$ cat src/rtl/jk_pkg.sv
// Shared encodings and the JK next-state helper for the jk_ff_bank slice.
package jk_pkg;

   typedef enum logic [1:0] {
      JK_HOLD   = 2'b00,
      JK_RESET  = 2'b01,
      JK_SET    = 2'b10,
      JK_TOGGLE = 2'b11
   } jk_op_e;

   function automatic logic jk_next(input logic q, input logic j, input logic k);
      jk_op_e op;
      logic   nq;
      op = jk_op_e'({j, k});
      case (op)
         JK_HOLD:   nq = q;
         JK_RESET:  nq = 1'b0;
         JK_SET:    nq = 1'b1;
         JK_TOGGLE: nq = ~q;
         default:   nq = q;
      endcase
      return nq;
   endfunction

endpackage

$ cat src/rtl/jk_ff_bank_if.sv
// Channel-side signal bundle of jk_ff_bank: JK/enable/load inputs and state/timing outputs.
interface jk_ff_bank_if #(
   parameter int WIDTH = 4
);
   logic [WIDTH-1:0] iJ;
   logic [WIDTH-1:0] iK;
   logic [WIDTH-1:0] iEn;
   logic             iLoad;
   logic [WIDTH-1:0] iLoadData;
   logic [WIDTH-1:0] oQ;
   logic [WIDTH-1:0] oQ_bar;
   logic             oClkDiv;
   logic             oTick;

   modport master (
      output iJ, iK, iEn, iLoad, iLoadData,
      input  oQ, oQ_bar, oClkDiv, oTick
   );

   modport slave (
      input  iJ, iK, iEn, iLoad, iLoadData,
      output oQ, oQ_bar, oClkDiv, oTick
   );
endinterface

$ cat src/rtl/clk_div_en.sv
// Period counter producing a one-cycle update strobe and a divided square wave for display.
module clk_div_en #(
   parameter int DIV = 10
) (
   input  logic iClk,
   input  logic iReset_n,
   output logic oTick,
   output logic oClkDiv
);
   localparam int               CNT_W    = (DIV > 2) ? $clog2(DIV) : 1;
   localparam logic [CNT_W-1:0] CNT_MAX  = CNT_W'(DIV - 1);
   localparam logic [CNT_W-1:0] CNT_HALF = CNT_W'((DIV + 1) / 2);

   if (DIV < 2) begin : g_bad_div
      $error("clk_div_en: DIV must be at least 2");
   end

   logic [CNT_W-1:0] cnt_r;
   logic [CNT_W-1:0] cnt_next_s;

   // Wrap at DIV-1 so the wrap edge is also the update edge.
   always_comb begin
      cnt_next_s = cnt_r;
      if (cnt_r == CNT_MAX) begin
         cnt_next_s = '0;
      end else begin
         cnt_next_s = cnt_r + CNT_W'(1);
      end
   end

   // Period counter register.
   always_ff @(posedge iClk or negedge iReset_n) begin
      if (!iReset_n) begin
         cnt_r <= '0;
      end else begin
         cnt_r <= cnt_next_s;
      end
   end

   assign oTick   = (cnt_r == CNT_MAX);
   assign oClkDiv = (cnt_r >= CNT_HALF);

endmodule

$ cat src/rtl/jk_ff_bank.sv
// WIDTH JK channels updated on a shared divided tick, with per-channel enable and parallel load.
// Optional macro INPUT_SYNC_EN adds 2-flop synchronizers on iJ, iK and iEn.
module jk_ff_bank
   import jk_pkg::*;
#(
   parameter int WIDTH = 4,
   parameter int DIV   = 10
) (
   input  logic          iClk,
   input  logic          iReset_n,
   jk_ff_bank_if.slave   bus
);
   if (WIDTH < 1 || WIDTH > 32) begin : g_bad_width
      $error("jk_ff_bank: WIDTH must be within 1..32");
   end

   logic             tick_s;
   logic             clk_div_s;
   logic [WIDTH-1:0] j_s;
   logic [WIDTH-1:0] k_s;
   logic [WIDTH-1:0] en_s;
   logic [WIDTH-1:0] q_s;

   clk_div_en #(
      .DIV (DIV)
   ) u_clk_div_en (
      .iClk     (iClk),
      .iReset_n (iReset_n),
      .oTick    (tick_s),
      .oClkDiv  (clk_div_s)
   );

`ifdef INPUT_SYNC_EN
   logic [WIDTH-1:0] j_meta_r;
   logic [WIDTH-1:0] k_meta_r;
   logic [WIDTH-1:0] en_meta_r;
   logic [WIDTH-1:0] j_sync_r;
   logic [WIDTH-1:0] k_sync_r;
   logic [WIDTH-1:0] en_sync_r;

   // Two-stage synchronizers; a tick sees the inputs from two edges earlier.
   always_ff @(posedge iClk or negedge iReset_n) begin
      if (!iReset_n) begin
         j_meta_r  <= '0;
         k_meta_r  <= '0;
         en_meta_r <= '0;
         j_sync_r  <= '0;
         k_sync_r  <= '0;
         en_sync_r <= '0;
      end else begin
         j_meta_r  <= bus.iJ;
         k_meta_r  <= bus.iK;
         en_meta_r <= bus.iEn;
         j_sync_r  <= j_meta_r;
         k_sync_r  <= k_meta_r;
         en_sync_r <= en_meta_r;
      end
   end

   assign j_s  = j_sync_r;
   assign k_s  = k_sync_r;
   assign en_s = en_sync_r;
`else
   assign j_s  = bus.iJ;
   assign k_s  = bus.iK;
   assign en_s = bus.iEn;
`endif

   for (genvar i = 0; i < WIDTH; i++) begin : g_ch
      logic q_r;
      logic q_next_s;

      // Load overrides the tick update; disabled channels and non-tick cycles hold.
      always_comb begin
         q_next_s = q_r;
         if (bus.iLoad) begin
            q_next_s = bus.iLoadData[i];
         end else if (tick_s && en_s[i]) begin
            q_next_s = jk_next(q_r, j_s[i], k_s[i]);
         end else begin
            q_next_s = q_r;
         end
      end

      // Channel state register.
      always_ff @(posedge iClk or negedge iReset_n) begin
         if (!iReset_n) begin
            q_r <= 1'b0;
         end else begin
            q_r <= q_next_s;
         end
      end

      assign q_s[i] = q_r;
   end

   // oQ_bar derives from the same register so it can never disagree with oQ.
   assign bus.oQ      = q_s;
   assign bus.oQ_bar  = ~q_s;
   assign bus.oTick   = tick_s;
   assign bus.oClkDiv = clk_div_s;

endmodule

$ cat src/flat_wrapper.sv
// flat-port wrapper written by rule: the top's interface ports become plain ports
module jk_ff_bank_flat import jk_pkg::*;
#(
   parameter int WIDTH = 4,
   parameter int DIV   = 10
)
  (iClk, iReset_n, bus_iJ, bus_iK, bus_iEn, bus_iLoad, bus_iLoadData, bus_oQ, bus_oQ_bar, bus_oClkDiv, bus_oTick);
  jk_ff_bank_if #(.WIDTH(WIDTH)) bus_i ();
  input  logic iClk;
  input  logic iReset_n;
  input wire logic [$bits(bus_i.iJ)-1:0] bus_iJ;
  input wire logic [$bits(bus_i.iK)-1:0] bus_iK;
  input wire logic [$bits(bus_i.iEn)-1:0] bus_iEn;
  input wire logic [$bits(bus_i.iLoad)-1:0] bus_iLoad;
  input wire logic [$bits(bus_i.iLoadData)-1:0] bus_iLoadData;
  output wire logic [$bits(bus_i.oQ)-1:0] bus_oQ;
  output wire logic [$bits(bus_i.oQ_bar)-1:0] bus_oQ_bar;
  output wire logic [$bits(bus_i.oClkDiv)-1:0] bus_oClkDiv;
  output wire logic [$bits(bus_i.oTick)-1:0] bus_oTick;
  assign bus_i.iJ = bus_iJ;
  assign bus_i.iK = bus_iK;
  assign bus_i.iEn = bus_iEn;
  assign bus_i.iLoad = bus_iLoad;
  assign bus_i.iLoadData = bus_iLoadData;
  assign bus_oQ = bus_i.oQ;
  assign bus_oQ_bar = bus_i.oQ_bar;
  assign bus_oClkDiv = bus_i.oClkDiv;
  assign bus_oTick = bus_i.oTick;
  jk_ff_bank #(.WIDTH(WIDTH), .DIV(DIV)) u_core (.iClk(iClk), .iReset_n(iReset_n), .bus(bus_i));
endmodule
$ cat config.mk
export PLATFORM = ihp-sg13g2
export DESIGN_NAME = jk_ff_bank_flat
export DESIGN_NICKNAME = d
export VERILOG_FILES = /design/src/rtl/jk_pkg.sv /design/src/rtl/jk_ff_bank_if.sv /design/src/rtl/clk_div_en.sv /design/src/rtl/jk_ff_bank.sv /design/src/flat_wrapper.sv
export SDC_FILE = /design/constraint.sdc
export NUM_CORES = 1
export LEC_CHECK = 0
export BUFFER_PORTS_ARGS = -buffer_cell sg13g2_buf_2
export CORE_AREA = 18 18 81 84
export DETAILED_ROUTE_END_ITERATION = 16
export DIE_AREA = 0 0 99 102
export PLACE_DENSITY = 0.46
export SLEW_MARGIN = 0
export SYNTH_ARGS = -nofsm -noshare
export SYNTH_HDL_FRONTEND = slang
export SYNTH_SLANG_ARGS = --single-unit
$ cat constraint.sdc
create_clock -name iClk -period 1.4 [get_ports iClk]
set_input_delay 0.28 -clock iClk [delete_from_list [all_inputs] [get_ports iClk]]
set_output_delay 0.28 -clock iClk [all_outputs]
set_load 0.01 [all_outputs]
Word-level counts from Yosys, hierarchy flattened
Index checks and enable logic that the tools add are counted.
Widths: inputs -> output; s select.
{ "totals": {"mem_bits_ro": 0, "ramBits": 0, "input_bits": 19, "ff_bits": 8, "n_memories": 0, "elab_cells": 58, "out_inout_bits": 10, "latch_bits": 0} }
{ "classes": {"mux": 13, "shifts": 0, "n_eq_ne": 17, "multipliers": 0, "div": 0, "order_cmp": 1, "add_sub_neg": 1, "bitwise_logic": 5, "n_reduce_logical": 16} }
{ "op_table": {"columns": ["operator", "n"], "rows": [
  ["$eq 2x2->1 const B", 8],
  ["$pmux 1 s3", 4],
  ["$eq 2x1->1 const B", 4],
  ["$logic_not 2->1", 4],
  ["$mux 1", 8],
  ["$ne 2x2->1 const B", 4],
  ["$reduce_and 2->1", 4],
  ["$reduce_bool 2->1", 4],
  ["$add 4x1->4 const B", 1],
  ["$eq 4x4->1 const B", 1],
  ["$ge 4x3->1 const B", 1],
  ["$logic_and 1x1->1", 4],
  ["$mux 4", 1],
  ["$not 1->1", 4],
  ["$not 4->4", 1]
]} }

Longest topological paths before layout
Gate-level depths: netlist of run 1.
{ "depth": {"depth_word": 4, "depth_mapped": 5} }

Modules after synthesis
A second synthesis of run 1 with hierarchy kept.
{ "hier_totals": {"cells_unflattened": 52, "hier_area_um2": 782.0} }
{ "modules_own_cells": {"columns": ["mod", "area_per_inst_um2", "instances", "cells_each", "seq_area_each_um2"], "rows": [
  ["jk_ff_bank", 442.7, 1, 32, 196.0],
  ["clk_div_en", 339.3, 1, 20, 196.0]
]} }

Worst setup path after synthesis of run 1
OpenSTA, ideal clock, no wires.
{ "synth_timing": {"kind": "reg-to-output", "startpoint": "register u_core.u_clk_div_en.cnt_r[2]", "endpoint": "output bus_oTick", "required_ps": 1120, "path_stages_with_launch": 4, "path_slack_ps": 601, "arrival_time_ps": 519, "path_cell_list": "dfrbpq_1 > nand2b_1 > or2_2 > inv_8"} }
{ "synth_between": {"elab_chain_len": 1} }
{ "synth_lines": {"columns": ["item", "line", "rtl"], "rows": [
  ["start: declaration", "clk_div_en.sv:18", "logic [CNT_W-1:0] cnt_r;"],
  ["start signal: assignment", "clk_div_en.sv:36", "cnt_r <= cnt_next_s;"],
  ["$eq 4x4->1", "clk_div_en.sv:40", "assign oTick = (cnt_r == CNT_MAX);"],
  ["end: declaration", "flat_wrapper.sv:19", "output wire logic [$bits(bus_i.oTick)-1:0] bus_oTick;"]
]} }
Every way passes these cells.

Final worst setup path of run 1
{ "layout_timing": {"startpoint": "register u_core.u_clk_div_en.cnt_r[0]", "endpoint": "output bus_oTick"} }
The elaborated chain is that of the path after synthesis.

==> results.cfg, run 1 <==
[run_status]
status = finished clean

[sta]
fanout_violations = 0
final_hold_viol_count = 0
drv_slew = 0
fin_skew_ns = 0.0007582
timing.setup.tns_ns = 0
max_slew_margin = 0.9526
fin_ws_ns = 0.2967
period_share = 0.7881
worst_slew_pin_slew_ns = 0.1187
rsz0062_at_grt = false
setup_violations = 0
min_period_ns = 1.103
fmax_mhz = 906.4
whs_ns = 0.2933

[power]
ir_worst_vdd_v = 0.0009157
power_leakage_uw = 0.1855
finalPower_uw = 465.3
power.density_mw_per_mm2 = 427.4

[hold_path]
hold_path_end = u_core.g_ch[0].q_r
min_path_type = primary input to register
min_from = bus_iLoadData[0]
worst_hold_path.num_cells = 3

[setup_path]
crit_chain = nand2b_1, or2_2, inv_8, buf_2
arrival_ns = 0.82
rr_worst_depth = 5
critPathLaunchType = register
worstReg2RegEnd = u_core.g_ch[1].q_r
rrSetupSlack_ns = 0.55
crit_required_ns = 1.12
critPathKind = register to output port
cp_slowest_cell = dfrbpq_1
critPathLaunch = u_core.u_clk_div_en.cnt_r[0]
r2r_start = u_core.u_clk_div_en.cnt_r[0]
critPathMaxStageDelay_ns = 0.24
path_max_fanout = 6
endpoint_kind = output port

[route]
metal2_length_mm = 1.041
dr.pass1.iters = 2
wl_per_cell_um = 23.12
drt_iter0_drc = 45
ant_nets = 0
via_per_inst = 5.071
dr_total_vias = 431
routed_wl_mm = 1.965
dr_wl_metal3_um = 923
wl_metal4_um = 0
drc = 0

[synthesis]
synth_seq_area_share = 0.4686
avgSynthCellArea_um2 = 14.42
syn_area_um2 = 836.4
ys_ff_latch = 8
netlist_instances = 58
synth_nets = 77
ys_warn_count = 1
synthDistinctLibCells = 14

[clocking]
numCtsBuffers = 3
cts.htree.levels = 1
clockBufferDepth = 2
ctsResizeCount = 0
ctsHoldBuffers = 0
cts_tree = built
clock-sinks = 8
cts_setup_buffers = 0
clk_latency_ns = 0.15
cts_root_buf = buf_2
clk_pin_slew_ns = 0.04

[global_route]
antenna_found_initial = 0
grt_pass1_vias = 476
grt-ovfl-total = 0
track_usage = 0.02837
grt_pass1_wl_mm = 2.966
grt_max_degree = 9

[placed_design]
hpwl_mm = 1.673
place.gp.congestion = 0.4843
numPortBuffers = 28
dp_slack_ns = 0.4635

[flow_run]
maxCapViolations = 0

[final_layout]
diodes = 0
area_growth_pct = 30.15
fill_cells = 290
drive_gt1_frac = 0.4353
final_nets = 106

[floorplanning]
die_area_mm2 = 0.01010
start_util = 0.2086
row_count = 17
io_pins = 29
nWellTaps = 0
core-area_mm2 = 0.004010
die-height_um = 102
die_w_um = 99
-- cell usage in the layout (no fill, tap or decap) --
master    instances
xnor2_1           1
buf_2            31
a22oi_1           1
inv_1             8
nand2b_1          3
nand3_1           4
nand2_1           7
a21oi_2           4
o21ai_1          11
inv_8             1
or2_2             1
a21oi_1           1
and2_1            4
dfrbpq_1          8
-- worst max-delay path by stage --
stage	depth (start not counted)	slack, ns	to
after floorplan	3	0.60	bus_oTick
after global placement	4	0.48	bus_oTick
after detailed placement	4	0.46	bus_oTick
after CTS	4	0.28	bus_oTick
after global routing	4	0.20	bus_oTick
final	4	0.30	bus_oTick
-- logic make-up after synthesis --
kind of cell              Yosys count  share of synthesized area
buffers and inverters              13                     0.1085
AOI/OAI and AO/OA                  17                     0.2125
xor gates and xnor gates            1                    0.01735
DFF                                 8                     0.4686
and+or+nand+nor                    19                     0.1931
-- through the flow --
stage	util	std cells	instance area [um^2]
after global placement	0.2647	82	1061
final	0.2715	85	1089
after floorplan	-	58	836.4
after CTS	0.2715	85	1089
after detailed placement	0.2647	82	1061
after global routing	0.2715	85	1089
-- cells in the mapped netlist --
cell type	instances	share of area
dfrbpq_1	8	0.47
a21oi_2	4	0.069
nand3_1	4	0.043
o21ai_1	11	0.12
nand2b_1	3	0.033
a21oi_1	1	0.011
nand2_1	7	0.061
and2_1	4	0.043
a22oi_1	1	0.013
inv_8	1	0.022
or2_2	1	0.013
xnor2_1	1	0.017
buf_1	4	0.035
inv_1	8	0.052
-- flip-flops by register name (all words and copies together) (netlist names) --
| name | cells |
|---|---|
| u_core.g_ch.q_r | 4 |
| u_core.u_clk_div_en.cnt_r | 4 |
-- worst max-delay path: cells and delay by family, from the launching register on --
family                 cells  cell delay [ns]
buffers and inverters      2             0.13
DFF                        1             0.24
and+or+nand+nor            2             0.31
-- routing by layer --
metal | GRT usage | share of wire | vias to the layer above
Metal5 | 0 | 0 | -
Metal4 | 0 | 0 | 0
Metal2 | 0.06723 | 0.53 | 185
Metal3 | 0.04794 | 0.47 | 0
Metal1 | - | - | 246
-- layout make-up --
cell class	count	area, um^2	area share
flip-flops and latches	8	391.9	0.3600
multi-input cells	37	353.8	0.3250
repair buffers	28	254.0	0.2333
inverters	9	61.69	0.05667
clock buffers	3	27.22	0.02500
-- power by group --
group,internal (uW),switching (uW),total (uW)
sequential,312,7.23,319
clock,42.3,44.7,87.2
combinational,31.8,27.2,58.9
total,386,79.1,465
(Power assumes the default switching activity.)
==> inputs of run 2 (changes only) <==
- clock period: 1.4 -> 1.15 ns (I/O delays scaled with it)
==> results.cfg, run 2 (synthesis results as in run 1) <==
[run_status]
status = finished clean

[power]
ir_worst_vdd_v = 0.003946
sw_frac_of_total = 0.1781
clockPowerShare = 0.196
power.density_mw_per_mm2 = 525.2
intPower_uw = 469.7
power_leakage_uw = 0.1855
pwr-share-seq = 0.679
p_sw_uw = 101.9
pwr-share-comb = 0.125

[setup_path]
rr_worst_depth = 4
endpoint_kind = output port
r2r_start = u_core.u_clk_div_en.cnt_r[2]
path_max_fanout = 6
critPathKind = register to output port
worstReg2RegEnd = u_core.g_ch[1].q_r
crit_cells = 4
cp_slowest_cell = dfrbpq_1
critPathMaxStageDelay_ns = 0.22
critPathLaunchType = register
crit_chain = nand2b_1, or2_2, inv_8, buf_2
critPathLaunch = u_core.u_clk_div_en.cnt_r[2]
path_buf_inv = 2
crit_family = simple AND/OR/NAND/NOR gates
crit_required_ns = 0.92
arrival_ns = 0.83
endpoint = bus_oTick
rrSetupSlack_ns = 0.28

[floorplanning]
core-area_mm2 = 0.004010
die_area_mm2 = 0.01010
io_pins = 29
start_util = 0.2086
die-height_um = 102
nWellTaps = 0
row_count = 17
die_w_um = 99

[route]
ant_nets = 0
via_per_inst = 4.835
drt_iter0_drc = 14
dr_total_vias = 411
metal2_length_mm = 1.117
dr.pass1.iters = 4
dr_wl_metal3_um = 889
drc = 0
routed_wl_mm = 2.019
wl_metal4_um = 11
wl_per_cell_um = 23.75

[clocking]
ctsHoldBuffers = 0
clock-sinks = 8
cts_setup_buffers = 0
numCtsBuffers = 3
cts_root_buf = buf_2
clk_latency_ns = 0.15
ctsResizeCount = 0
cts.htree.levels = 1
cts_tree = built
clk_pin_slew_ns = 0.05
clockBufferDepth = 2

[final_layout]
final_cell_mix = 31 x buf_2, 11 x o21ai_1, 8 x inv_1, 8 x dfrbpq_1, 7 x nand2_1
layout_commonest_cell = buf_2
postLayoutCoreUtil = 0.2715
fin_cells = 85
largestRegisters = u_core.g_ch.q_r: 4 flops, u_core.u_clk_div_en.cnt_r: 4 flops
final_nets = 106
area_growth_pct = 30.15
diodes = 0
fill_cells = 293
drive_gt1_frac = 0.4353

[sta]
period_share = 0.9245
fmax_mhz = 940.6
worst_slew_pin_slew_ns = 0.1181
fanout_violations = 0
min_period_ns = 1.063
fin_ws_ns = 0.08687
max_slew_margin = 0.9529
setup_violations = 0
final_hold_viol_count = 0
fin_skew_ns = 0.004178
timing.setup.tns_ns = 0
rsz0062_at_grt = false
drv_slew = 0

[hold_path]
min_path_type = primary input to register
worst_hold_path.num_cells = 3

[placed_design]
place.gp.congestion = 0.4858
dp_slack_ns = 0.2614
dp_cells = 82
numPortBuffers = 28
hpwl_mm = 1.712

[global_route]
track_usage = 0.02993
grt_max_degree = 9
grt_pass1_wl_mm = 3.146
grt_pass1_vias = 485
antenna_found_initial = 0
grt-ovfl-total = 0

[flow_run]
maxCapViolations = 0
-- run 2: power by group through the flow --
stage               clock (uW)  combinational [uW]  sequential, uW
CTS                        118                73.5             389
global route               132                81.0             389
floorplan                    0                31.5             390
finish                     112                71.4             388
global placement             0                73.6             393
detailed placement           0                73.3             393
-- run 2: cell type report --
class                           instances  area (um^2)  area share
Clock buffer                            3        27.22     0.02500
Inverter                                9        61.69     0.05667
Multi-Input combinational cell         37        353.8      0.3250
Sequential cell                         8        391.9      0.3600
Timing Repair Buffer                   28        254.0      0.2333
-- run 2: worst min path at each step --
| stage | to | slack (ns) | start |
|---|---|---|---|
| 6_report | u_core.g_ch[2].q_r | 0.24 | bus_iLoadData[2] |
| 5_1_grt | u_core.g_ch[2].q_r | 0.22 | bus_iLoadData[2] |
| 4_1_cts | u_core.g_ch[2].q_r | 0.23 | bus_iLoadData[2] |
| 3_5_place_dp | u_core.u_clk_div_en.cnt_r[2] | 0.32 | u_core.u_clk_div_en.cnt_r[2] |
| 3_3_place_gp | u_core.u_clk_div_en.cnt_r[2] | 0.31 | u_core.u_clk_div_en.cnt_r[2] |
| 2_1_floorplan | u_core.u_clk_div_en.cnt_r[2] | 0.29 | u_core.u_clk_div_en.cnt_r[2] |
-- run 2: through the flow --
step                      cell area [um^2]  hold slack [ns]  total power, uW
after floorplan                      836.4           0.2890            421.7
after global placement                1061           0.3131            466.7
after detailed placement              1061           0.3162            466.7
after CTS                             1089           0.2336            580.3
after global routing                  1089           0.2249            602.7
final                                 1089           0.2384            571.8
-- run 2: routing by layer --
metal   track usage  up-vias  part of all wire
Metal4            0        0            0.0054
Metal2      0.07099      161              0.55
Metal5            0        -                 0
Metal3      0.05054        4              0.44
Metal1            -      246                 -
-- run 2: worst reg2reg max path, stage by stage, from the launching register on --
cell and delay [ns]:
dfrbpq_1 0.22, nand2b_1 0.12, or2_2 0.21, o21ai_1 0.13, o21ai_1 0.07
==> inputs of run 3 (changes only) <==
- CELL_PAD_IN_SITES_DETAIL_PLACEMENT: default -> 0
- CELL_PAD_IN_SITES_GLOBAL_PLACEMENT: default -> 2
- PLACE_DENSITY: 0.46 -> 0.71
==> results.cfg, run 3 (synthesis results as in run 1) <==
[run_status]
status = finished clean

[sta]
period_share = 0.9268
final_hold_viol_count = 0
fanout_violations = 0
setup_violations = 0
worst_slew_pin_slew_ns = 0.1246
whs_ns = 0.2448
rsz0062_at_grt = false
timing.setup.tns_ns = 0
min_period_ns = 1.066
max_slew_margin = 0.9503
fin_skew_ns = 0.0008899
fmax_mhz = 938.3
drv_slew = 0

[power]
power_leakage_uw = 0.1867
ir_worst_vdd_v = 0.001500
power.density_mw_per_mm2 = 522.5

[setup_path]
crit_family = simple AND/OR/NAND/NOR gates
crit_required_ns = 0.92
critPathMaxStageDelay_ns = 0.23
cp_slowest_cell = dfrbpq_1
rrSetupSlack_ns = 0.27
critPathLaunchType = register
r2r_start = u_core.u_clk_div_en.cnt_r[1]
path_buf_inv = 2
critPathKind = register to output port
endpoint_kind = output port
rr_worst_depth = 5
arrival_ns = 0.84
path_max_fanout = 6
crit_chain = nand2b_1, or2_2, inv_8, buf_2
worstReg2RegEnd = u_core.g_ch[1].q_r

[global_route]
grt-ovfl-total = 0
antenna_found_initial = 0
grt_pass1_wl_mm = 3.088
track_usage = 0.02983
grt_pass1_vias = 471
grt_max_degree = 9

[flow_run]
maxCapViolations = 0

[placed_design]
place.gp.congestion = 0.5479
placed_area_mm2 = 0.001061
dp_cells = 82
numPortBuffers = 28

[floorplanning]
core-area_mm2 = 0.004010
die_w_um = 99
die_area_mm2 = 0.01010
die-height_um = 102
row_count = 17
io_pins = 29
start_util = 0.2086
nWellTaps = 0

[clocking]
cts_setup_buffers = 0
clk_pin_slew_ns = 0.05
numCtsBuffers = 3
clock-sinks = 8
cts.htree.levels = 1
clockBufferDepth = 2
cts_tree = built
ctsHoldBuffers = 0
clk_latency_ns = 0.15
ctsResizeCount = 0
cts_root_buf = buf_2

[route]
dr_wl_metal3_um = 961
dr_total_vias = 425
routed_wl_mm = 2.033
via_per_inst = 5.000
wl_metal4_um = 0
ant_nets = 0
dr.pass1.iters = 2
metal2_length_mm = 1.072
wl_per_cell_um = 23.92
drt_iter0_drc = 27
drc = 0

[hold_path]
min_from = bus_iLoadData[2]
worst_hold_path.num_cells = 3
min_path_type = primary input to register
hold_path_end = u_core.g_ch[2].q_r

[final_layout]
fin_cells = 85
largestRegisters = u_core.g_ch.q_r: 4 flops, u_core.u_clk_div_en.cnt_r: 4 flops
area_growth_pct = 30.15
layout_commonest_cell = buf_2
diodes = 0
drive_gt1_frac = 0.4353
final_nets = 106
final_cell_mix = 31 x buf_2, 11 x o21ai_1, 8 x inv_1, 8 x dfrbpq_1, 7 x nand2_1
design_area_mm2 = 0.001089
run 3: cell counts in the layout (fill, tap and decap cells not counted):
No cell type changed its count.
run 3: report_power, final:
part           switching, uW  internal, uW
Sequential              8.42           380
Combinational           33.9          38.7
Clock                   56.4          51.5
Total                   98.8           470
run 3: tightest hold or removal path, stage by stage:
cell and delay (ns):
buf_2 0.06, nand2_1 0.03, o21ai_1 0.04
run 3: stage by stage:
stage	worst slack (ns)	utilization	total power, uW
after floorplan	0.3816	-	421.7
after global placement	0.2782	0.2647	466.7
after detailed placement	0.2588	0.2647	465.9
after CTS	0.07595	0.2715	573.2
after global routing	0.008705	0.2715	594.0
final	0.08422	0.2715	568.8
run 3: routing by layer:
layer,part of all wire,vias up,global-route usage
Metal5,0,-,0
Metal4,0,0,0
Metal3,0.47,0,0.05240
Metal2,0.53,179,0.06817
Metal1,-,246,-
run 3: area by class of cell:
type	count	area [um^2]
Clock buffer	3	27.22
Fill cell	284	2921
Inverter	9	61.69
Multi-Input combinational cell	37	353.8
Sequential cell	8	391.9
Timing Repair Buffer	28	254.0
run 3: how the worst max path moves through the flow:
| stage | from | endpoint | slack (ns) | cells after the start |
|---|---|---|---|---|
| final | u_core.u_clk_div_en.cnt_r[1] | bus_oTick | 0.08 | 4 |
| after global routing | u_core.u_clk_div_en.cnt_r[2] | bus_oTick | 0.009 | 4 |
| after CTS | u_core.u_clk_div_en.cnt_r[1] | bus_oTick | 0.08 | 4 |
| after detailed placement | u_core.u_clk_div_en.cnt_r[2] | bus_oTick | 0.26 | 4 |
| after global placement | u_core.u_clk_div_en.cnt_r[1] | bus_oTick | 0.28 | 4 |
| after floorplan | u_core.u_clk_div_en.cnt_r[2] | u_core.g_ch[0].q_r | 0.38 | 5 |
